[src/rtl/mem_port_arbiter_if.sv]
// Bus bundle for mem_port_arbiter: fetch port, data port and shared memory port.
// "master" is the arbiter's view; "slave" is the requesters' and memory's view.
interface mem_port_arbiter_if #(
  parameter int ADDR_W = 32,
  parameter int DATA_W = 32
);
  logic                  if_req;
  logic [ADDR_W-1:0]     if_addr;
  logic                  if_gnt;
  logic                  if_rvalid;
  logic [DATA_W-1:0]     if_rdata;

  logic                  d_req;
  logic                  d_we;
  logic [ADDR_W-1:0]     d_addr;
  logic [DATA_W-1:0]     d_wdata;
  logic [DATA_W/8-1:0]   d_wstrb;
  logic                  d_gnt;
  logic                  d_rvalid;
  logic [DATA_W-1:0]     d_rdata;

  logic                  m_req;
  logic                  m_we;
  logic [ADDR_W-1:0]     m_addr;
  logic [DATA_W-1:0]     m_wdata;
  logic [DATA_W/8-1:0]   m_wstrb;
  logic                  m_ack;
  logic [DATA_W-1:0]     m_rdata;

  modport master (
    input  if_req, if_addr,
    output if_gnt, if_rvalid, if_rdata,
    input  d_req, d_we, d_addr, d_wdata, d_wstrb,
    output d_gnt, d_rvalid, d_rdata,
    output m_req, m_we, m_addr, m_wdata, m_wstrb,
    input  m_ack, m_rdata
  );

  modport slave (
    output if_req, if_addr,
    input  if_gnt, if_rvalid, if_rdata,
    output d_req, d_we, d_addr, d_wdata, d_wstrb,
    input  d_gnt, d_rvalid, d_rdata,
    input  m_req, m_we, m_addr, m_wdata, m_wstrb,
    output m_ack, m_rdata
  );
endinterface

[src/rtl/mem_port_arbiter.sv]
// Single-port memory arbiter for fetch vs. load/store: data priority with a fetch
// starvation guard, one access in flight. Define ARB_PERF_CNT_EN for perf counters.
module mem_port_arbiter #(
  parameter int ADDR_W       = 32,
  parameter int DATA_W       = 32,
  parameter int STARVE_LIMIT = 4
) (
  input  logic                  clk,
  input  logic                  rst,
  mem_port_arbiter_if.master    bus,
  output logic                  busy
`ifdef ARB_PERF_CNT_EN
  ,
  output logic [31:0]           perf_conflict_cnt,
  output logic [31:0]           perf_wait_cnt
`endif
);

  localparam int SW    = DATA_W / 8;
  localparam int CNT_W = $clog2(STARVE_LIMIT + 1);
  localparam logic [CNT_W-1:0] LIMIT = CNT_W'(STARVE_LIMIT);

  typedef enum logic [1:0] {IDLE, BUSY_I, BUSY_D} state_t;

  state_t           state, state_nxt;
  logic [CNT_W-1:0] starve_cnt;
  logic             pick_i, pick_d, done;
  logic             conflict;

  assign conflict = (state == IDLE) && bus.if_req && bus.d_req;
  assign busy     = (state != IDLE);

  always_ff @(posedge clk or posedge rst) begin
    if (rst) state <= IDLE;
    else     state <= state_nxt;
  end

  // Data wins a conflict until fetch has lost LIMIT times in a row.
  always_comb begin
    state_nxt = state;
    pick_i    = 1'b0;
    pick_d    = 1'b0;
    done      = 1'b0;
    case (state)
      IDLE: begin
        if (bus.d_req && (!bus.if_req || starve_cnt < LIMIT)) begin
          pick_d    = 1'b1;
          state_nxt = BUSY_D;
        end else if (bus.if_req) begin
          pick_i    = 1'b1;
          state_nxt = BUSY_I;
        end
      end
      BUSY_I, BUSY_D: begin
        if (bus.m_ack) begin
          done      = 1'b1;
          state_nxt = IDLE;
        end
      end
      default: state_nxt = IDLE;
    endcase
  end

  always_ff @(posedge clk or posedge rst) begin
    if (rst) begin
      starve_cnt <= '0;
    end else if (pick_i) begin
      starve_cnt <= '0;
    end else if (pick_d && bus.if_req && starve_cnt < LIMIT) begin
      starve_cnt <= starve_cnt + 1'b1;
    end
  end

  // Memory port: fields captured at the IDLE decision, held until m_ack.
  always_ff @(posedge clk or posedge rst) begin
    if (rst) begin
      bus.m_req   <= 1'b0;
      bus.m_we    <= 1'b0;
      bus.m_addr  <= '0;
      bus.m_wdata <= '0;
      bus.m_wstrb <= '0;
    end else if (pick_d) begin
      bus.m_req   <= 1'b1;
      bus.m_we    <= bus.d_we;
      bus.m_addr  <= bus.d_addr;
      bus.m_wdata <= bus.d_we ? bus.d_wdata : '0;
      bus.m_wstrb <= bus.d_we ? bus.d_wstrb : SW'(0);
    end else if (pick_i) begin
      bus.m_req   <= 1'b1;
      bus.m_we    <= 1'b0;
      bus.m_addr  <= bus.if_addr;
      bus.m_wdata <= '0;
      bus.m_wstrb <= '0;
    end else if (done) begin
      bus.m_req   <= 1'b0;
    end
  end

  // Return path routed to whichever requester owns the access.
  always_ff @(posedge clk or posedge rst) begin
    if (rst) begin
      bus.if_gnt    <= 1'b0;
      bus.d_gnt     <= 1'b0;
      bus.if_rvalid <= 1'b0;
      bus.d_rvalid  <= 1'b0;
      bus.if_rdata  <= '0;
      bus.d_rdata   <= '0;
    end else begin
      bus.if_gnt    <= pick_i;
      bus.d_gnt     <= pick_d;
      bus.if_rvalid <= done && (state == BUSY_I);
      bus.d_rvalid  <= done && (state == BUSY_D);
      if (done && state == BUSY_I) bus.if_rdata <= bus.m_we ? '0 : bus.m_rdata;
      if (done && state == BUSY_D) bus.d_rdata  <= bus.m_we ? '0 : bus.m_rdata;
    end
  end

`ifdef ARB_PERF_CNT_EN
  always_ff @(posedge clk or posedge rst) begin
    if (rst) begin
      perf_conflict_cnt <= '0;
      perf_wait_cnt     <= '0;
    end else begin
      if (conflict)                  perf_conflict_cnt <= perf_conflict_cnt + 32'd1;
      if (bus.m_req && !bus.m_ack)   perf_wait_cnt     <= perf_wait_cnt + 32'd1;
    end
  end
`else
  logic unused_conflict;
  assign unused_conflict = conflict;
`endif

endmodule

[src/flat_wrapper.sv]
// flat-port wrapper written by rule: the top's interface ports become plain ports
module mem_port_arbiter_flat 
#(
  parameter int ADDR_W       = 32,
  parameter int DATA_W       = 32,
  parameter int STARVE_LIMIT = 4
)
  (clk, rst, busy, bus_if_req, bus_if_addr, bus_if_gnt, bus_if_rvalid, bus_if_rdata, bus_d_req, bus_d_we, bus_d_addr, bus_d_wdata, bus_d_wstrb, bus_d_gnt, bus_d_rvalid, bus_d_rdata, bus_m_req, bus_m_we, bus_m_addr, bus_m_wdata, bus_m_wstrb, bus_m_ack, bus_m_rdata);
  mem_port_arbiter_if #(.ADDR_W(ADDR_W), .DATA_W(DATA_W)) bus_i ();
  input  logic clk;
  input  logic rst;
  output logic busy;
  input wire logic [$bits(bus_i.if_req)-1:0] bus_if_req;
  input wire logic [$bits(bus_i.if_addr)-1:0] bus_if_addr;
  output wire logic [$bits(bus_i.if_gnt)-1:0] bus_if_gnt;
  output wire logic [$bits(bus_i.if_rvalid)-1:0] bus_if_rvalid;
  output wire logic [$bits(bus_i.if_rdata)-1:0] bus_if_rdata;
  input wire logic [$bits(bus_i.d_req)-1:0] bus_d_req;
  input wire logic [$bits(bus_i.d_we)-1:0] bus_d_we;
  input wire logic [$bits(bus_i.d_addr)-1:0] bus_d_addr;
  input wire logic [$bits(bus_i.d_wdata)-1:0] bus_d_wdata;
  input wire logic [$bits(bus_i.d_wstrb)-1:0] bus_d_wstrb;
  output wire logic [$bits(bus_i.d_gnt)-1:0] bus_d_gnt;
  output wire logic [$bits(bus_i.d_rvalid)-1:0] bus_d_rvalid;
  output wire logic [$bits(bus_i.d_rdata)-1:0] bus_d_rdata;
  output wire logic [$bits(bus_i.m_req)-1:0] bus_m_req;
  output wire logic [$bits(bus_i.m_we)-1:0] bus_m_we;
  output wire logic [$bits(bus_i.m_addr)-1:0] bus_m_addr;
  output wire logic [$bits(bus_i.m_wdata)-1:0] bus_m_wdata;
  output wire logic [$bits(bus_i.m_wstrb)-1:0] bus_m_wstrb;
  input wire logic [$bits(bus_i.m_ack)-1:0] bus_m_ack;
  input wire logic [$bits(bus_i.m_rdata)-1:0] bus_m_rdata;
  assign bus_i.if_req = bus_if_req;
  assign bus_i.if_addr = bus_if_addr;
  assign bus_if_gnt = bus_i.if_gnt;
  assign bus_if_rvalid = bus_i.if_rvalid;
  assign bus_if_rdata = bus_i.if_rdata;
  assign bus_i.d_req = bus_d_req;
  assign bus_i.d_we = bus_d_we;
  assign bus_i.d_addr = bus_d_addr;
  assign bus_i.d_wdata = bus_d_wdata;
  assign bus_i.d_wstrb = bus_d_wstrb;
  assign bus_d_gnt = bus_i.d_gnt;
  assign bus_d_rvalid = bus_i.d_rvalid;
  assign bus_d_rdata = bus_i.d_rdata;
  assign bus_m_req = bus_i.m_req;
  assign bus_m_we = bus_i.m_we;
  assign bus_m_addr = bus_i.m_addr;
  assign bus_m_wdata = bus_i.m_wdata;
  assign bus_m_wstrb = bus_i.m_wstrb;
  assign bus_i.m_ack = bus_m_ack;
  assign bus_i.m_rdata = bus_m_rdata;
  mem_port_arbiter #(.ADDR_W(ADDR_W), .DATA_W(DATA_W), .STARVE_LIMIT(STARVE_LIMIT)) u_core (.clk(clk), .rst(rst), .bus(bus_i), .busy(busy));
endmodule
[config.mk]
export PLATFORM = asap7
export DESIGN_NAME = mem_port_arbiter_flat
export DESIGN_NICKNAME = d
export VERILOG_FILES = /design/src/rtl/mem_port_arbiter_if.sv /design/src/rtl/mem_port_arbiter.sv /design/src/flat_wrapper.sv
export SDC_FILE = /design/constraint.sdc
export NUM_CORES = 1
export LEC_CHECK = 0
export ABC_CLOCK_PERIOD_IN_PS = 570
export BUFFER_PORTS_ARGS = -buffer_cell BUFx2_ASAP7_75t_R
export CAP_MARGIN = 10
export CORE_MARGIN = 0.75
export CORE_UTILIZATION = 40
export CORNER = TC
export DETAILED_ROUTE_END_ITERATION = 12
export GPL_ROUTABILITY_DRIVEN = 0
export PLACE_DENSITY = 0.79
export SYNTH_ARGS = -nofsm -noshare
export SYNTH_HDL_FRONTEND = slang
export SYNTH_SLANG_ARGS = --single-unit
[constraint.sdc]
# times in ps, capacitances in fF
create_clock -name clk -period 570 [get_ports clk]
set_input_delay 57 -clock clk [delete_from_list [all_inputs] [get_ports clk]]
set_output_delay 57 -clock clk [all_outputs]
set_load 0.5 [all_outputs]
[asap7_excerpts/config.mk]
# From asap7/config.mk (excerpt)
# The design's config.mk overrides what is set with ?=.
export DONT_USE_CELLS          = *x1p*_ASAP7* *xp*_ASAP7*
export DONT_USE_CELLS          += SDF* ICG*
export IO_PLACER_H             ?= M4
export IO_PLACER_V             ?= M5
export PLACE_DENSITY ?= 0.60
export MIN_ROUTING_LAYER       ?= M2
export MIN_CLK_ROUTING_LAYER   ?= M4
export MAX_ROUTING_LAYER       ?= M7
[asap7_excerpts/tech.lef]
# From asap7/lef/asap7_tech_1x_201209.lef (excerpt)
LAYER M1
  TYPE ROUTING ;
  DIRECTION VERTICAL ;
  PITCH 0.036 ;
  WIDTH 0.018 ;
END M1
LAYER M2
  TYPE ROUTING ;
  DIRECTION HORIZONTAL ;
  WIDTH 0.018 ;
  PITCH 0.045 0.036 ;
END M2
LAYER M3
  TYPE ROUTING ;
  DIRECTION VERTICAL ;
  PITCH 0.036 ;
  WIDTH 0.018 ;
END M3
LAYER M4
  TYPE ROUTING ;
  DIRECTION HORIZONTAL ;
  PITCH 0.048 ;
  WIDTH 0.024 ;
END M4
LAYER M5
  TYPE ROUTING ;
  DIRECTION VERTICAL ;
  PITCH 0.048 ;
  WIDTH 0.024 ;
END M5
LAYER M6
  TYPE ROUTING ;
  DIRECTION HORIZONTAL ;
  PITCH 0.064 ;
  WIDTH 0.032 ;
END M6
LAYER M7
  TYPE ROUTING ;
  DIRECTION VERTICAL ;
  PITCH 0.064 ;
  WIDTH 0.032 ;
  TYPE ROUTING ;
  DIRECTION VERTICAL ;
END M7
# From asap7/lef/asap7sc7p5t_28_R_1x_220121a.lef (excerpt)
SITE asap7sc7p5t
  CLASS CORE ;
  SIZE 0.054 BY 0.270 ;
END asap7sc7p5t
[asap7_excerpts/setRC.tcl]
# From asap7/setRC.tcl (excerpt)
# kohm/um and fF/um, for estimates until the routed wires are extracted.
set_layer_rc -layer M2 -resistance 4.62311E-02 -capacitance 1.84542E-01
set_layer_rc -layer M3 -resistance 3.63251E-02 -capacitance 1.53955E-01
set_layer_rc -layer M4 -resistance 2.03083E-02 -capacitance 1.89434E-01
set_layer_rc -layer M5 -resistance 1.93005E-02 -capacitance 1.71593E-01
set_layer_rc -layer M6 -resistance 1.18619E-02 -capacitance 1.76146E-01
set_layer_rc -layer M7 -resistance 1.25311E-02 -capacitance 1.47030E-01
set_wire_rc -signal -resistance 3.23151E-02 -capacitance 1.73323E-01
set_wire_rc -clock -resistance 5.13971E-02 -capacitance 1.44549E-01
[asap7_excerpts/cells.lib]
/* Excerpt of the cell library that the flow read, with its values unchanged. It holds, for a
   selection of cell families, the type with the most total area after synthesis (run 1). Some cells
   of the worst setup path after layout (run 1) are included. Delay tables are given for some arcs
   of that path, cut to the rows and columns near its slews and loads. Where several tables fit an
   arc's edges, the slowest sets its delay; tables that set no delay on this path are left out. The
   other tables are samples, cut to their first index points. All files have the units and
   conditions of the first. Everything else is left out. */
/* asap7/lib/NLDM/asap7sc7p5t_AO_RVT_TT_nldm_211120.lib.gz */
library (asap7sc7p5t_AO_RVT_TT_nldm_211120) {
  delay_model : table_lookup;
  capacitive_load_unit (1,ff);
  leakage_power_unit : "1pW";
  time_unit : "1ps";
  voltage_unit : "1V";
  nom_temperature : 25;
  nom_voltage : 0.7;
  operating_conditions (PVT_0P7V_25C) {
    process : 1;
    temperature : 25;
    voltage : 0.7;
  }
  lu_table_template (delay_template_7x7_x1) {
    variable_1 : input_net_transition;
    variable_2 : total_output_net_capacitance;
  }
  cell (AO21x1_ASAP7_75t_R) {
    area : 0.08748;
    leakage_power () {
      value : 121.333;
    }
    pin (Y) {
      direction : output;
      function : "(A1 * A2) + (B)";
    }
    pin (A1) {
      direction : input;
      capacitance : 0.556025;
      rise_capacitance : 0.556025;
      fall_capacitance : 0.547479;
    }
    pin (A2) {
      direction : input;
      capacitance : 0.57002;
      rise_capacitance : 0.57002;
      fall_capacitance : 0.56961;
    }
    pin (B) {
      direction : input;
      capacitance : 0.570737;
      rise_capacitance : 0.56451;
      fall_capacitance : 0.570737;
    }
  }
  cell (AO32x1_ASAP7_75t_R) {
    area : 0.11664;
    pin (Y) {
      direction : output;
      function : "(A1 * A2 * A3) + (B1 * B2)";
      timing () {
        related_pin : "A3";
        timing_sense : positive_unate;
        timing_type : combinational;
        when : "(A1 * A2 * B1 * !B2)";
        cell_fall (delay_template_7x7_x1) {
          index_1 ("40, 80, 160");
          index_2 ("0.72, 1.44, 2.88");
          values ( \
            "39.0819, 42.5311, 48.2796", \
            "47.4396, 51.0664, 56.99", \
            "59.7563, 63.6549, 69.8468" \
          );
        }
      }
    }
    pin (A1) {
      direction : input;
      capacitance : 0.502399;
      rise_capacitance : 0.498511;
      fall_capacitance : 0.502399;
    }
    pin (A2) {
      direction : input;
      capacitance : 0.416872;
      rise_capacitance : 0.416872;
      fall_capacitance : 0.413182;
    }
    pin (A3) {
      direction : input;
      capacitance : 0.465327;
      rise_capacitance : 0.465327;
      fall_capacitance : 0.461051;
    }
    pin (B1) {
      direction : input;
      capacitance : 0.443051;
      rise_capacitance : 0.443051;
      fall_capacitance : 0.443037;
    }
    pin (B2) {
      direction : input;
      capacitance : 0.401133;
      rise_capacitance : 0.401133;
      fall_capacitance : 0.395474;
    }
  }
}
/* asap7/lib/NLDM/asap7sc7p5t_INVBUF_RVT_TT_nldm_220122.lib.gz */
library (asap7sc7p5t_INVBUF_RVT_TT_nldm_211120) {
  lu_table_template (delay_template_7x7_x1) {
    variable_1 : input_net_transition;
    variable_2 : total_output_net_capacitance;
  }
  cell (INVx1_ASAP7_75t_R) {
    area : 0.04374;
    leakage_power () {
      value : 51.1588;
    }
    pin (Y) {
      direction : output;
      function : "!A";
    }
    pin (A) {
      direction : input;
      capacitance : 0.619928;
      rise_capacitance : 0.619928;
      fall_capacitance : 0.619647;
    }
  }
  cell (INVx2_ASAP7_75t_R) {
    area : 0.05832;
    pin (Y) {
      direction : output;
      function : "!A";
      timing () {
        related_pin : "A";
        timing_sense : negative_unate;
        timing_type : combinational;
        cell_fall (delay_template_7x7_x1) {
          index_1 ("80, 160");
          index_2 ("11.52, 23.04, 46.08");
          values ( \
            "46.77, 67.9027, 104.956", \
            "62.7872, 91.71, 134.283" \
          );
        }
      }
    }
    pin (A) {
      direction : input;
      capacitance : 1.19281;
      rise_capacitance : 1.19281;
      fall_capacitance : 1.19161;
    }
  }
}
/* asap7/lib/NLDM/asap7sc7p5t_SEQ_RVT_TT_nldm_220123.lib */
library (asap7sc7p5t_SEQ_RVT_TT_nldm_220123) {
  lu_table_template (delay_template_7x7) {
    variable_1 : input_net_transition;
    variable_2 : total_output_net_capacitance;
  }
  power_lut_template (passive_power_template_7x1) {
    variable_1 : input_transition_time;
  }
  cell (DFFASRHQNx1_ASAP7_75t_R) {
    area : 0.37908;
    leakage_power () {
      value : 288.555;
    }
    pin (QN) {
      direction : output;
      function : "IQN";
      timing () {
        related_pin : "CLK";
        timing_sense : non_unate;
        timing_type : rising_edge;
        cell_fall (delay_template_7x7) {
          index_1 ("10, 20, 40");
          index_2 ("2.88, 5.76");
          values ( \
            "68.9454, 82.3745", \
            "72.3062, 85.7377", \
            "77.9739, 91.4094" \
          );
        }
      }
    }
    pin (CLK) {
      direction : input;
      capacitance : 0.462899;
      rise_capacitance : 0.462899;
      fall_capacitance : 0.461096;
      internal_power () {
        when : "(!D * !RESETN * !SETN * !QN)";
        rise_power (passive_power_template_7x1) {
          index_1 ("5, 10");
          values ( \
            "0.267014, 0.264108" \
          );
        }
      }
    }
    pin (D) {
      direction : input;
      capacitance : 0.561679;
      rise_capacitance : 0.561679;
      fall_capacitance : 0.558755;
    }
    pin (RESETN) {
      direction : input;
      capacitance : 0.73979;
      rise_capacitance : 0.73979;
      fall_capacitance : 0.737324;
    }
    pin (SETN) {
      direction : input;
      capacitance : 1.07945;
      rise_capacitance : 1.07724;
      fall_capacitance : 1.07945;
    }
    ff (IQN,IQNN) {
      clear : "!SETN";
      clocked_on : "CLK";
      next_state : "!D";
      preset : "!RESETN";
    }
  }
}
/* asap7/lib/NLDM/asap7sc7p5t_SIMPLE_RVT_TT_nldm_211120.lib.gz */
library (asap7sc7p5t_SIMPLE_RVT_TT_nldm_211120) {
  lu_table_template (delay_template_7x7_x1) {
    variable_1 : input_net_transition;
    variable_2 : total_output_net_capacitance;
  }
  power_lut_template (power_template_7x7_x1) {
    variable_1 : input_transition_time;
    variable_2 : total_output_net_capacitance;
  }
  cell (AND2x2_ASAP7_75t_R) {
    area : 0.08748;
    pin (Y) {
      direction : output;
      function : "(A * B)";
      timing () {
        related_pin : "B";
        timing_sense : positive_unate;
        timing_type : combinational;
        cell_fall (delay_template_7x7_x1) {
          index_1 ("40, 80, 160");
          index_2 ("23.04, 46.08");
          values ( \
            "67.8802, 105.382", \
            "77.7734, 115.191", \
            "91.5942, 129.17" \
          );
        }
      }
    }
    pin (A) {
      direction : input;
      capacitance : 0.483326;
      rise_capacitance : 0.483326;
      fall_capacitance : 0.470103;
    }
    pin (B) {
      direction : input;
      capacitance : 0.526322;
      rise_capacitance : 0.526025;
      fall_capacitance : 0.526322;
    }
  }
  cell (NAND2x2_ASAP7_75t_R) {
    area : 0.1458;
    pin (Y) {
      direction : output;
      function : "(!A) + (!B)";
      timing () {
        related_pin : "A";
        timing_sense : negative_unate;
        timing_type : combinational;
        cell_rise (delay_template_7x7_x1) {
          index_1 ("80, 160");
          index_2 ("23.04, 46.08, 92.16");
          values ( \
            "81.7271, 126.992, 217.873", \
            "110.895, 157.637, 248.58" \
          );
        }
      }
    }
    pin (A) {
      direction : input;
      capacitance : 1.92205;
      rise_capacitance : 1.92205;
      fall_capacitance : 1.84754;
    }
    pin (B) {
      direction : input;
      capacitance : 2.03952;
      rise_capacitance : 2.03814;
      fall_capacitance : 2.03952;
    }
  }
  cell (NOR2x1_ASAP7_75t_R) {
    area : 0.08748;
    leakage_power () {
      value : 82.0628;
    }
    pin (Y) {
      direction : output;
      function : "(!A * !B)";
      internal_power () {
        related_pin : "B";
        rise_power (power_template_7x7_x1) {
          index_1 ("5, 10");
          index_2 ("0.72, 1.44, 2.88");
          values ( \
            "0.228081, 0.232551, 0.235763", \
            "0.22085, 0.227728, 0.229636" \
          );
        }
      }
    }
    pin (A) {
      direction : input;
      capacitance : 1.00136;
      rise_capacitance : 0.963743;
      fall_capacitance : 1.00136;
    }
    pin (B) {
      direction : input;
      capacitance : 1.01718;
      rise_capacitance : 1.01718;
      fall_capacitance : 1.01471;
    }
  }
}
Cells and area after synthesis (run 1), for the excerpt's cell types
{"cell_type": "DFFASRHQNx1", "n": 143, "total_area_um2": 54.208}
{"cell_type": "NOR2x1", "n": 96, "total_area_um2": 8.398}
{"cell_type": "INVx1", "n": 146, "total_area_um2": 6.386}
{"cell_type": "AO21x1", "n": 67, "total_area_um2": 5.861}
{"cell_type": "AO32x1", "n": 38, "total_area_um2": 4.432}
{"cell_type": "AND2x2", "n": 33, "total_area_um2": 2.887}
{"cell_type": "NAND2x2", "n": 1, "total_area_um2": 0.146}
{"cell_type": "INVx2", "n": 1, "total_area_um2": 0.058}
{"cell_type": "other types (14)", "n": 129, "total_area_um2": 13.618}
{"cell_type": "total", "n": 654, "total_area_um2": 95.995}

Slew, load and delay along the final worst setup path (run 1)
With extracted wires. A load is pins plus wire; the timer also models wire resistance, so a delay can differ from the table's value at that load.
{"block": "layout_path_start", "path_type": "flip-flop to flip-flop", "launch_clock_arrival_ps": 82.5}
{"cell_type": "DFFASRHQNx1", "arc": "CLK -> QN", "edge_in_out": "rise -> fall", "input_wire_delay_ps": 0.0, "in_slew_ps": 15.5, "fanout": 6, "load_cap_fF": 3.63, "cell_delay_ps": 74.2, "t_out_ps": 156.7}
{"cell_type": "AND2x2", "arc": "B -> Y", "edge_in_out": "fall -> fall", "input_wire_delay_ps": 0.2, "in_slew_ps": 44.1, "fanout": 38, "load_cap_fF": 26.92, "cell_delay_ps": 66.8, "t_out_ps": 223.7}
{"cell_type": "NAND2x2", "arc": "A -> Y", "edge_in_out": "fall -> rise", "input_wire_delay_ps": 12.7, "in_slew_ps": 113.7, "fanout": 33, "load_cap_fF": 25.73, "cell_delay_ps": 93.9, "t_out_ps": 330.4}
{"cell_type": "INVx2", "arc": "A -> Y", "edge_in_out": "rise -> fall", "input_wire_delay_ps": 0.6, "in_slew_ps": 144.3, "fanout": 38, "load_cap_fF": 24.25, "cell_delay_ps": 82.5, "t_out_ps": 413.5}
{"cell_type": "AO32x1", "arc": "A3 -> Y", "edge_in_out": "fall -> fall", "input_wire_delay_ps": 14.0, "in_slew_ps": 125.7, "fanout": 1, "load_cap_fF": 0.73, "cell_delay_ps": 54.5, "t_out_ps": 482.0}
{"block": "layout_path_end", "t_arrival_ps": 482.1, "t_required_ps": 643.7, "setup_slack_ps": 161.6}

==> run_results.csv, run 1 <==
group,metric,value,unit
setup_path,max_stage_delay,94,ps
die,initial_utilization,0.4039,
place,portBuffers,276,
layout,post-route-util,0.5564,
place,placed_cells_incl_taps,1144,
power_and_ir_drop,power,1.507,mW
die,rows,57,
timing,setup_slack,161.6,ps
route,drtAntennaViolNets,0,
layout,fin_area,132.2,um^2
setup_path,start_kind,"flop",
layout,fin_cells,1245,
route,dr.first_iter.drc_count,167,
logic_synthesis,netlist_top_cells_area,"DFFASRHQNx1, NOR2x1, INVx1, AO21x1, AO221x1",
layout,drive_above_1_share,0.4005,
die,coreArea,237.7,um^2
setup_path,required,644,ps
grt,grt_pass1_wl,3.536,mm
layout,final_nets,1256,
logic_synthesis,async_flop_share,1.000,
die,io_pins,277,
setup_path,r2r_start,"u_core.state[0]",
cts,cts_buffers,17,
place,dp_slack,172.0,ps
timing,report.final.slew_viol_count,0,
grt,grt_use_m4,0.04317,
route,wirelength,2.236,mm
timing,max_freq,2449,MHz
logic_synthesis,netlist_area,96.00,um^2
timing,fin_skew,5.522,ps
logic_synthesis,ys_ff_latch,143,
min_path,hold_class,"input port to flop",
timing,fin_setup_tns,0,ps
timing,setup_violations,0,
cts,clk_latency,83,ps
timing,holdWs,5.642,ps
cts,cts_tree,"built",
route,dr_total_vias,7799,
power_and_ir_drop,p_per_area,11390,nW/um^2
logic_synthesis,avgSynthCellArea,0.1468,um^2
die,die_x,16.99,um
setup_path,crit_start,"u_core.state[0]",
logic_synthesis,synth_cells,654,
cts,clk_pin_slew,16,ps
power_and_ir_drop,intPower,0.9961,mW
die,die_h,16.99,um
timing,slew_headroom,0.1705,
power_and_ir_drop,irDropWorstVdd,3318,uV
setup_path,crit_path_end_kind,"flop",
cts,htree_levels,4,
grt,grt_usage,0.09427,
setup_path,r2r_setup_slack,162,ps
route,wire_per_inst,1.796,um
power_and_ir_drop,seq_power_share,0.384,
logic_synthesis,synth_top_area_frac,0.5647,
setup_path,cp_slowest_cell,"NAND2x2",
timing,finalHoldViolations,0,
power_and_ir_drop,power_switching,0.5104,mW
cts,cts_setup_buffers,0,
route,drc,0,
die,die_area,288.7,um^2
setup_path,critPathKind,"flop to flop",
setup_path,critPathCapture,"u_core.bus.m_wdata[8]",
grt,grt_pass1_vias,7515,
setup_path,crit_chain,"AND2x2, NAND2x2, INVx2, AO32x1",
grt,grt.overflow.total,0,
power_and_ir_drop,combPwrFrac,0.431,
layout,areaGrowthSynthToFinish,37.76,%
layout,nFillCells,1197,
timing,min_period_over_period,0.7165,
setup_path,ff2ff_path_depth,4,
grt,busiest_layer,"M2",
route,drtPass1Iterations,4,
logic_synthesis,synth_cell_types,22,
grt,gr-usage-m2,0.2134,
logic_synthesis,ys_seq_area_frac,0.5647,
cts,postCtsHoldBufs,69,
place,placed_cell_area,122.2,um^2
status,outcome,"complete, no violations",
setup_path,crit_path_max_fanout,38,
setup_path,crit-reg2reg-capture,"u_core.bus.m_wdata[8]",
logic_synthesis,synth_warnings,1,
power_and_ir_drop,clkPwrFrac,0.184,
logic_synthesis,ys.flop_type,"DFFASRHQNx1",
cts,cts_resized,0,
flow_run,max-cap-violations,0,
setup_path,crit_arrival,482,ps
cts,clkSinkCount,143,
timing,period_needed,408.4,ps
layout,antenna_cells,0,
route,routed_via_density,6.264,
cts,clockBufferDepth,2,
cts,cts-root-buf,"BUFx4",
timing,worst_pin_slew,265.4,ps
grt,grt_util_m3,0.1832,
logic_synthesis,yosysTopAreaCell,"DFFASRHQNx1",
grt,grt_max_degree,102,
timing,rsz0062_at_grt,"false",
power_and_ir_drop,p_leak,83.76,nW
place,hpwl,1.545,mm
power_and_ir_drop,p_sw_frac,0.3388,
-- state kept, by name, indices dropped and copies added (netlist names) --
name,count
u_core.bus.if_gnt,1
u_core.bus.d_rdata,32
u_core.bus.d_rvalid,1
u_core.bus.m_wdata,32
u_core.bus.m_we,1
u_core.bus.m_req,1
u_core.bus.m_addr,32
u_core.starve_cnt,3
u_core.bus.if_rvalid,1
u_core.bus.d_gnt,1
u_core.state,2
u_core.bus.if_rdata,32
u_core.bus.m_wstrb,4
-- logic make-up (layout without fill, tap and decap cells) --
group | after synthesis | in the layout | share of synthesized area
and+or+nand+nor | 142 | 142 | 0.1302
buffers and inverters | 194 | 529 | 0.1089
other | 1 | 143 | 0.0004557
DFF | 143 | 143 | 0.5647
AOI/OAI and AO/OA | 174 | 174 | 0.1958
-- power groups by stage --
stage                     Combinational, mW  Clock [mW]  Sequential (mW)
after floorplan                       0.469           0            0.566
after global placement                0.636           0            0.583
after detailed placement              0.643           0            0.583
after CTS                             0.652       0.282            0.579
after global routing                  0.689       0.291            0.589
final                                 0.650       0.278            0.579
-- synthesized netlist by cell type (2+ instances only) --
cell type    instances
BUFx6f               4
NAND2x1              4
AO21x1              67
NOR2x1              96
DFFASRHQNx1        143
INVx1              146
BUFx2               37
AND2x2              33
AO221x1             32
AND3x1               6
BUFx3                4
OA211x2              2
OAI21x1              2
OA21x2              33
AO32x1              38
-- layer usage --
metal  vias up  wire, um  part of all wire
M1        2888         -                 -
M2        4148       799              0.36
M3         621      1042              0.47
M4         142       303              0.14
M5           0        90             0.040
M6           0         0                 0
M7           -         0                 0
-- layout make-up --
class,instances,area (um^2),share of cell area
repair buffers,350,25.65,0.1939
multi-input cells,316,31.29,0.2366
flip-flops and latches,143,54.21,0.4099
clock inverters,10,0.9623,0.007277
clock buffers,22,4.068,0.03076
inverters,147,6.488,0.04906
well taps,114,3.324,0.02514
tie cells,143,6.255,0.04730
-- worst max-delay path, delay by kind of cell, from the launching register on --
family,cells,cell delay (ps)
AND/OR/NAND/NOR,2,161
buffers and inverters,1,83
flip-flops,1,74
AO/OA/AOI/OAI,1,55
-- cell usage in the layout, fill, tap and decap left out --
cell type,n
NAND2x1,4
BUFx4,1
INVx1,145
OR3x1,1
OR4x1,1
INVx6,3
INVx2,1
OAI21x1,2
BUFx3,4
BUFx10,17
AO221x1,32
BUFx6f,1
BUFx8,2
OA21x2,33
AND3x1,6
INVx4,2
BUFx2,347
INVx3,3
OA211x2,2
TIEHIx1,143
NAND2x2,1
AO21x1,67
AO32x1,38
INVx5,3
DFFASRHQNx1,143
NOR2x1,96
AND2x2,33
-- worst min-delay path by stage --
stage | startpoint | end | cells after the start
after floorplan | u_core.starve_cnt[2] | u_core.starve_cnt[2] | 1
after global placement | u_core.starve_cnt[2] | u_core.starve_cnt[2] | 1
after detailed placement | u_core.starve_cnt[2] | u_core.starve_cnt[2] | 1
after CTS | bus_d_req | u_core.starve_cnt[1] | 2
after global routing | bus_d_req | u_core.starve_cnt[1] | 2
final | bus_d_req | u_core.starve_cnt[1] | 2
(Power assumes the default switching activity.)
==> inputs of run 2 (changes only) <==
Settings changed: ABC_AREA set to 1, ABC_CLOCK_PERIOD_IN_PS 570 to 410, PLACE_DENSITY 0.79 to 0.78.
Clock period 570 ps to 410 ps, I/O delays scaled along.
==> run 2 against run 1 <==
Net effect: sequential cell count did not move; synthesized cell count grew 25%; via count up 15%; count of clock-buffer cells in the layout stayed put; final area is 17% higher; setup slack worse by 120 ps; largest power group unchanged.
==> run_results.csv, run 2 <==
group,metric,value,unit
route,wl_m2,903,um
logic_synthesis,netlist_top_cells_area,"DFFASRHQNx1, INVx1, NAND2x1, AOI21x1, OA21x2",
logic_synthesis,synth_cells,820,
power_and_ir_drop,p_sw_frac,0.3806,
route,wire_per_inst,1.741,um
setup_path,max_stage_delay,77,ps
route,drtPass1Iterations,4,
die,initial_utilization,0.4032,
route,wirelength,2.665,mm
die,die_h,18.06,um
logic_synthesis,ys_seq_area_frac,0.4940,
place,placed_cells_incl_taps,1329,
timing,worst_pin_slew,236.7,ps
status,outcome,"complete, no violations",
logic_synthesis,ys_ff_latch,143,
logic_synthesis,synthSimpleGateAreaFrac,0.1902,
setup_path,crit_arrival,323,ps
logic_synthesis,synth_compound_area_frac,0.1836,
layout,final_cell_mix,"BUFx2, INVx1, DFFASRHQNx1, TIEHIx1, NAND2x1",
setup_path,start_kind,"flop",
die,coreArea,272.2,um^2
layout,drive_above_1_share,0.4003,
logic_synthesis,synth_adder_area_share,0,
logic_synthesis,synth_cell_types,21,
logic_synthesis,ys.flop_type,"DFFASRHQNx1",
logic_synthesis,synth_comb_area_leader,"simple AND/OR/NAND/NOR gates",
setup_path,crit_path_end_kind,"output port",
flow_run,max-cap-violations,0,
logic_synthesis,yosysTopAreaCell,"DFFASRHQNx1",
logic_synthesis,synth_xor_area_frac,0.001461,
logic_synthesis,async_flop_share,1.000,
power_and_ir_drop,clkPwrFrac,0.177,
place,hpwl,1.817,mm
timing,rsz0062_at_grt,"false",
die,io_pins,277,
grt,grt.overflow.total,0,
timing,report.final.slew_viol_count,0,
cts,cts_buffers,17,
cts,clkSinkCount,143,
timing,slew_headroom,0.2604,
grt,grt_max_degree,66,
layout,final_nets,1536,
die,die_x,18.06,um
setup_path,required,369,ps
layout,fin_cells,1531,
setup_path,cp_slowest_cell,"BUFx3",
timing,finalHoldViolations,0,
timing,fin_skew,5.612,ps
min_path,hold_class,"input port to asynchronous set/reset pin",
route,drc,0,
cts,cts_resized,0,
timing,period_needed,364.4,ps
cts,htree_levels,4,
grt,grt_usage,0.1010,
cts,clockBufferDepth,2,
die,rows,61,
power_and_ir_drop,power_switching,0.8223,mW
route,m3_length,1.320,mm
power_and_ir_drop,irDropWorstVdd,7476,uV
route,drtAntennaViolNets,0,
cts,cts-root-buf,"BUFx4",
power_and_ir_drop,p_per_area,13920,nW/um^2
setup_path,crit_chain,"NAND2x2, BUFx3, BUFx2",
route,m4_length,341,um
die,die_area,326.3,um^2
setup_path,critPathBufInv,2,
cts,cts_tree,"built",
layout,areaGrowthSynthToFinish,41.42,%
power_and_ir_drop,p_leak,107.9,nW
cts,clk_pin_slew,16,ps
logic_synthesis,avgSynthCellArea,0.1338,um^2
route,dr.first_iter.drc_count,161,
logic_synthesis,synth_common_cells,"INVx1, DFFASRHQNx1, NAND2x1",
logic_synthesis,synth_top_area_frac,0.4940,
timing,min_period_over_period,0.8887,
setup_path,crit_path_max_fanout,33,
power_and_ir_drop,intPower,1.338,mW
logic_synthesis,yosysMostFrequentCell,"INVx1",
power_and_ir_drop,combPwrFrac,0.450,
logic_synthesis,synth_warnings,1,
place,portBuffers,276,
layout,antenna_cells,0,
grt,grt_pass1_vias,8805,
timing,fin_setup_tns,0,ps
route,routed_via_density,5.861,
logic_synthesis,netlist_area,109.7,um^2
setup_path,critPathKind,"flop to output port",
setup_path,cp_top_family,"buffers and inverters",
layout,layout_commonest_cell,"BUFx2",
power_and_ir_drop,seq_power_share,0.373,
route,dr_total_vias,8973,
timing,setup_violations,0,
cts,clk_latency,84,ps
grt,grt_pass1_wl,4.233,mm
timing,max_freq,2745,MHz
==> run 2: changes by cell type after synthesis, moves of 36 or more <==
cell,previous run,this run
AO21x1,67,1
OAI22x1,0,36
AOI21x1,0,66
INVx1,146,248
NAND2x1,4,101
AO32x1,38,0
==> run 2: cells by family after synthesis <==
family | Yosys count
compound gates | 172
xor+xnor | 1
flops | 143
buf+inv | 293
simple gates | 210
other cells | 1
==> run 2: path summary, 6_finish.rpt <==
check	startpoint	end	cells past startpoint	slack, ps
max	u_core.state[1]	busy	3	46
min	rst	u_core.bus.m_addr[22]	3	3
max reg2reg	u_core.state[0]	u_core.bus.m_addr[14]	8	97
min reg2reg	u_core.bus.m_wdata[12]	u_core.bus.m_wdata[12]	1	57
max in group asynchronous	rst	u_core.bus.m_wdata[5]	4	287
min in group clk	bus_m_ack	u_core.state[0]	4	4
==> run 2: tightest hold or removal path, delay by kind of cell <==
| kind | cells | cell delay [ps] |
|---|---|---|
| buffers and inverters | 3 | 84 |
==> run 2: power groups by stage <==
stage                     clock network [mW]  logic [mW]  registers [mW]
after detailed placement                   0       0.916           0.814
after global placement                     0       0.907           0.810
final                                  0.382       0.972           0.806
after CTS                              0.387       0.973           0.806
after global routing                   0.401        1.03           0.817
after floorplan                            0       0.631           0.798
==> run 2: routing by layer <==
layer | global-route usage | part of all wire
M7 | 0 | 0
M6 | 0 | 0
M4 | 0.03963 | 0.13
M5 | 0.02656 | 0.038
M3 | 0.2109 | 0.50
M2 | 0.2181 | 0.34
==> run 2: area by class of cell <==
cell class / count / area (um^2)
sequential: 143 / 54.21
tap: 122 / 3.558
tie: 143 / 6.255
fill: 1285 / 116.9
multi-input combinational: 383 / 41.19
timing repair buffer: 461 / 34.15
clock inverter: 8 / 0.6707
clock buffer: 22 / 4.199
inverter: 249 / 10.98
==> run 2: metrics by stage <==
step / setup WS (ps) / instance area (um^2) / total power, mW / hold slack [ps] / utilization
after floorplan: 134.9 / 116.0 / 1.429 / 43.72 / -
after global routing: 32.57 / 155.2 / 2.246 / 1.291 / 0.5703
after global placement: 122.0 / 137.8 / 1.717 / 57.17 / 0.5063
after CTS: 43.78 / 155.2 / 2.165 / 1.613 / 0.5703
after detailed placement: 113.8 / 137.8 / 1.730 / 57.09 / 0.5063
final: 45.65 / 155.2 / 2.160 / 3.470 / 0.5703
==> run 2: timing repair <==
action,CTS,global route
setup buffers,0,0
hold endpoints to repair,197,0
hold buffers,172,0
==> inputs of run 3 (changes only) <==
Settings changed: PLACE_DENSITY 0.78 to 0.66.
==> run 3 against run 2 <==
Net effect: maximum frequency is 7.4% higher; largest power group unchanged; sequential cell count stayed put; largest cell class unchanged; critical endpoint unchanged; cell count is 0.33% higher; highest routed layer unchanged.
==> run_results.csv, run 3 (synthesized netlist as in run 2, its figures left out) <==
group,metric,value,unit
layout,layout_commonest_cell,"BUFx2",
setup_path,crit_path_end_kind,"output port",
setup_path,critPathBufInv,2,
route,wirelength,2.619,mm
timing,worst_pin_slew,197.5,ps
place,portBuffers,276,
timing,setup_slack,70.73,ps
power_and_ir_drop,p_per_area,14030,nW/um^2
cts,clockBufferDepth,2,
place,hpwl,1.823,mm
route,drtPass1Iterations,3,
setup_path,crit_arrival,298,ps
layout,final_nets,1540,
place,dp_slack,103.8,ps
setup_path,max_stage_delay,77,ps
route,routed_via_density,5.825,
grt,grt_usage,0.09925,
min_path,hold_class,"input port to flop",
layout,final_cell_mix,"BUFx2, INVx1, DFFASRHQNx1, TIEHIx1, NAND2x1",
timing,period_needed,339.3,ps
timing,setup_violations,0,
grt,grt.overflow.total,0,
route,wire_per_inst,1.705,um
die,rows,61,
cts,clkSinkCount,143,
route,dr.first_iter.drc_count,100,
cts,clk_latency,84,ps
power_and_ir_drop,power,2.189,mW
timing,report.final.slew_viol_count,0,
setup_path,cp_top_family,"buffers and inverters",
timing,rsz0062_at_grt,"false",
cts,cts_buffers,17,
setup_path,required,369,ps
timing,min_period_over_period,0.8275,
die,die_x,18.06,um
flow_run,max-cap-violations,0,
layout,drive_above_1_share,0.4024,
setup_path,critPathKind,"flop to output port",
route,drc,0,
route,drtAntennaViolNets,0,
grt,grt_pass1_wl,4.167,mm
die,die_area,326.3,um^2
power_and_ir_drop,p_leak,109.1,nW
setup_path,start_kind,"flop",
timing,slew_headroom,0.3828,
route,dr_total_vias,8947,
cts,cts-root-buf,"BUFx4",
timing,finalHoldViolations,0,
layout,antenna_cells,0,
cts,clk_pin_slew,16,ps
die,initial_utilization,0.4032,
die,coreArea,272.2,um^2
grt,grt_pass1_vias,8646,
timing,max_freq,2947,MHz
die,die_h,18.06,um
setup_path,crit_path_max_fanout,13,
setup_path,cp_slowest_cell,"DFFASRHQNx1",
setup_path,crit_chain,"NAND2x2, BUFx3, BUFx2",
die,io_pins,277,
cts,htree_levels,4,
layout,areaGrowthSynthToFinish,42.14,%
grt,grt_max_degree,62,
status,outcome,"complete, no violations",
timing,fin_setup_tns,0,ps
timing,fin_skew,5.613,ps
power_and_ir_drop,irDropWorstVdd,7539,uV
cts,cts_tree,"built",
run 3: changes by cell type in the layout (fill, tap and decap cells not counted), sizes merged:
cell  change
BUF       +7
INV       -2
run 3: final cells by class:
type | instances | area (um^2)
Tap cell | 122 | 3.558
Sequential cell | 143 | 54.21
Clock buffer | 25 | 4.811
Clock inverter | 6 | 0.5103
Fill cell | 1477 | 116.2
Multi-Input combinational cell | 383 | 41.19
Inverter | 249 | 10.98
Timing Repair Buffer | 465 | 34.48
Tie cell | 143 | 6.255
run 3: worst paths after layout:
| path | cells past startpoint | slack (ps) | start | endpoint |
|---|---|---|---|---|
| worst max-delay path | 3 | 71 | u_core.state[0] | busy |
| worst min-delay path | 4 | 4 | bus_m_ack | u_core.state[1] |
| worst max register to register | 7 | 81 | u_core.state[0] | u_core.bus.m_addr[27] |
| worst min register to register | 1 | 57 | u_core.bus.m_wdata[10] | u_core.bus.m_wdata[10] |
| max in group asynchronous | 5 | 262 | rst | u_core.bus.if_rdata[24] |
| min in group asynchronous | 4 | 13 | rst | u_core.bus.m_wdata[24] |
run 3: what timing repair did:
| action | 4_1_cts | 5_1_grt |
|---|---|---|
| hold buffers | 172 | 1 |
| setup buffers | 0 | 0 |
| setup endpoints to repair | 0 | 0 |
| resized for setup | 0 | 0 |
| endpoints found under the hold margin | 191 | 7 |
run 3: worst min-delay path: stages:
cell and delay (ps):
BUFx2 14, BUFx2 21, OR3x1 19, OAI21x1 8
run 3: power breakdown:
| part | leakage [nW] | internal [mW] | switching (mW) | total [mW] |
|---|---|---|---|---|
| combinational | 76.4 | 0.445 | 0.527 | 0.973 |
| clock | 7.70 | 0.246 | 0.165 | 0.411 |
| sequential | 24.9 | 0.678 | 0.126 | 0.805 |
| total | 109 | 1.37 | 0.819 | 2.19 |
run 3: metal layers:
metal	vias up	global-route usage	wire, um
M5	0	0.02769	99
M1	3441	-	-
M6	0	0	0
M2	4752	0.2246	966
M3	600	0.1979	1251
M7	-	0	0
M4	154	0.03867	301
run 3: metrics by stage:
step,hold slack [ps],utilization,std cells,cell area (um^2)
2_1_floorplan,43.72,-,962,116.0
3_3_place_gp,57.16,0.5073,1332,138.1
3_5_place_dp,57.18,0.5073,1332,138.1
4_1_cts,0.6728,0.5729,1535,155.9
5_1_grt,0.09112,0.5732,1536,156.0
6_report,4.459,0.5732,1536,156.0
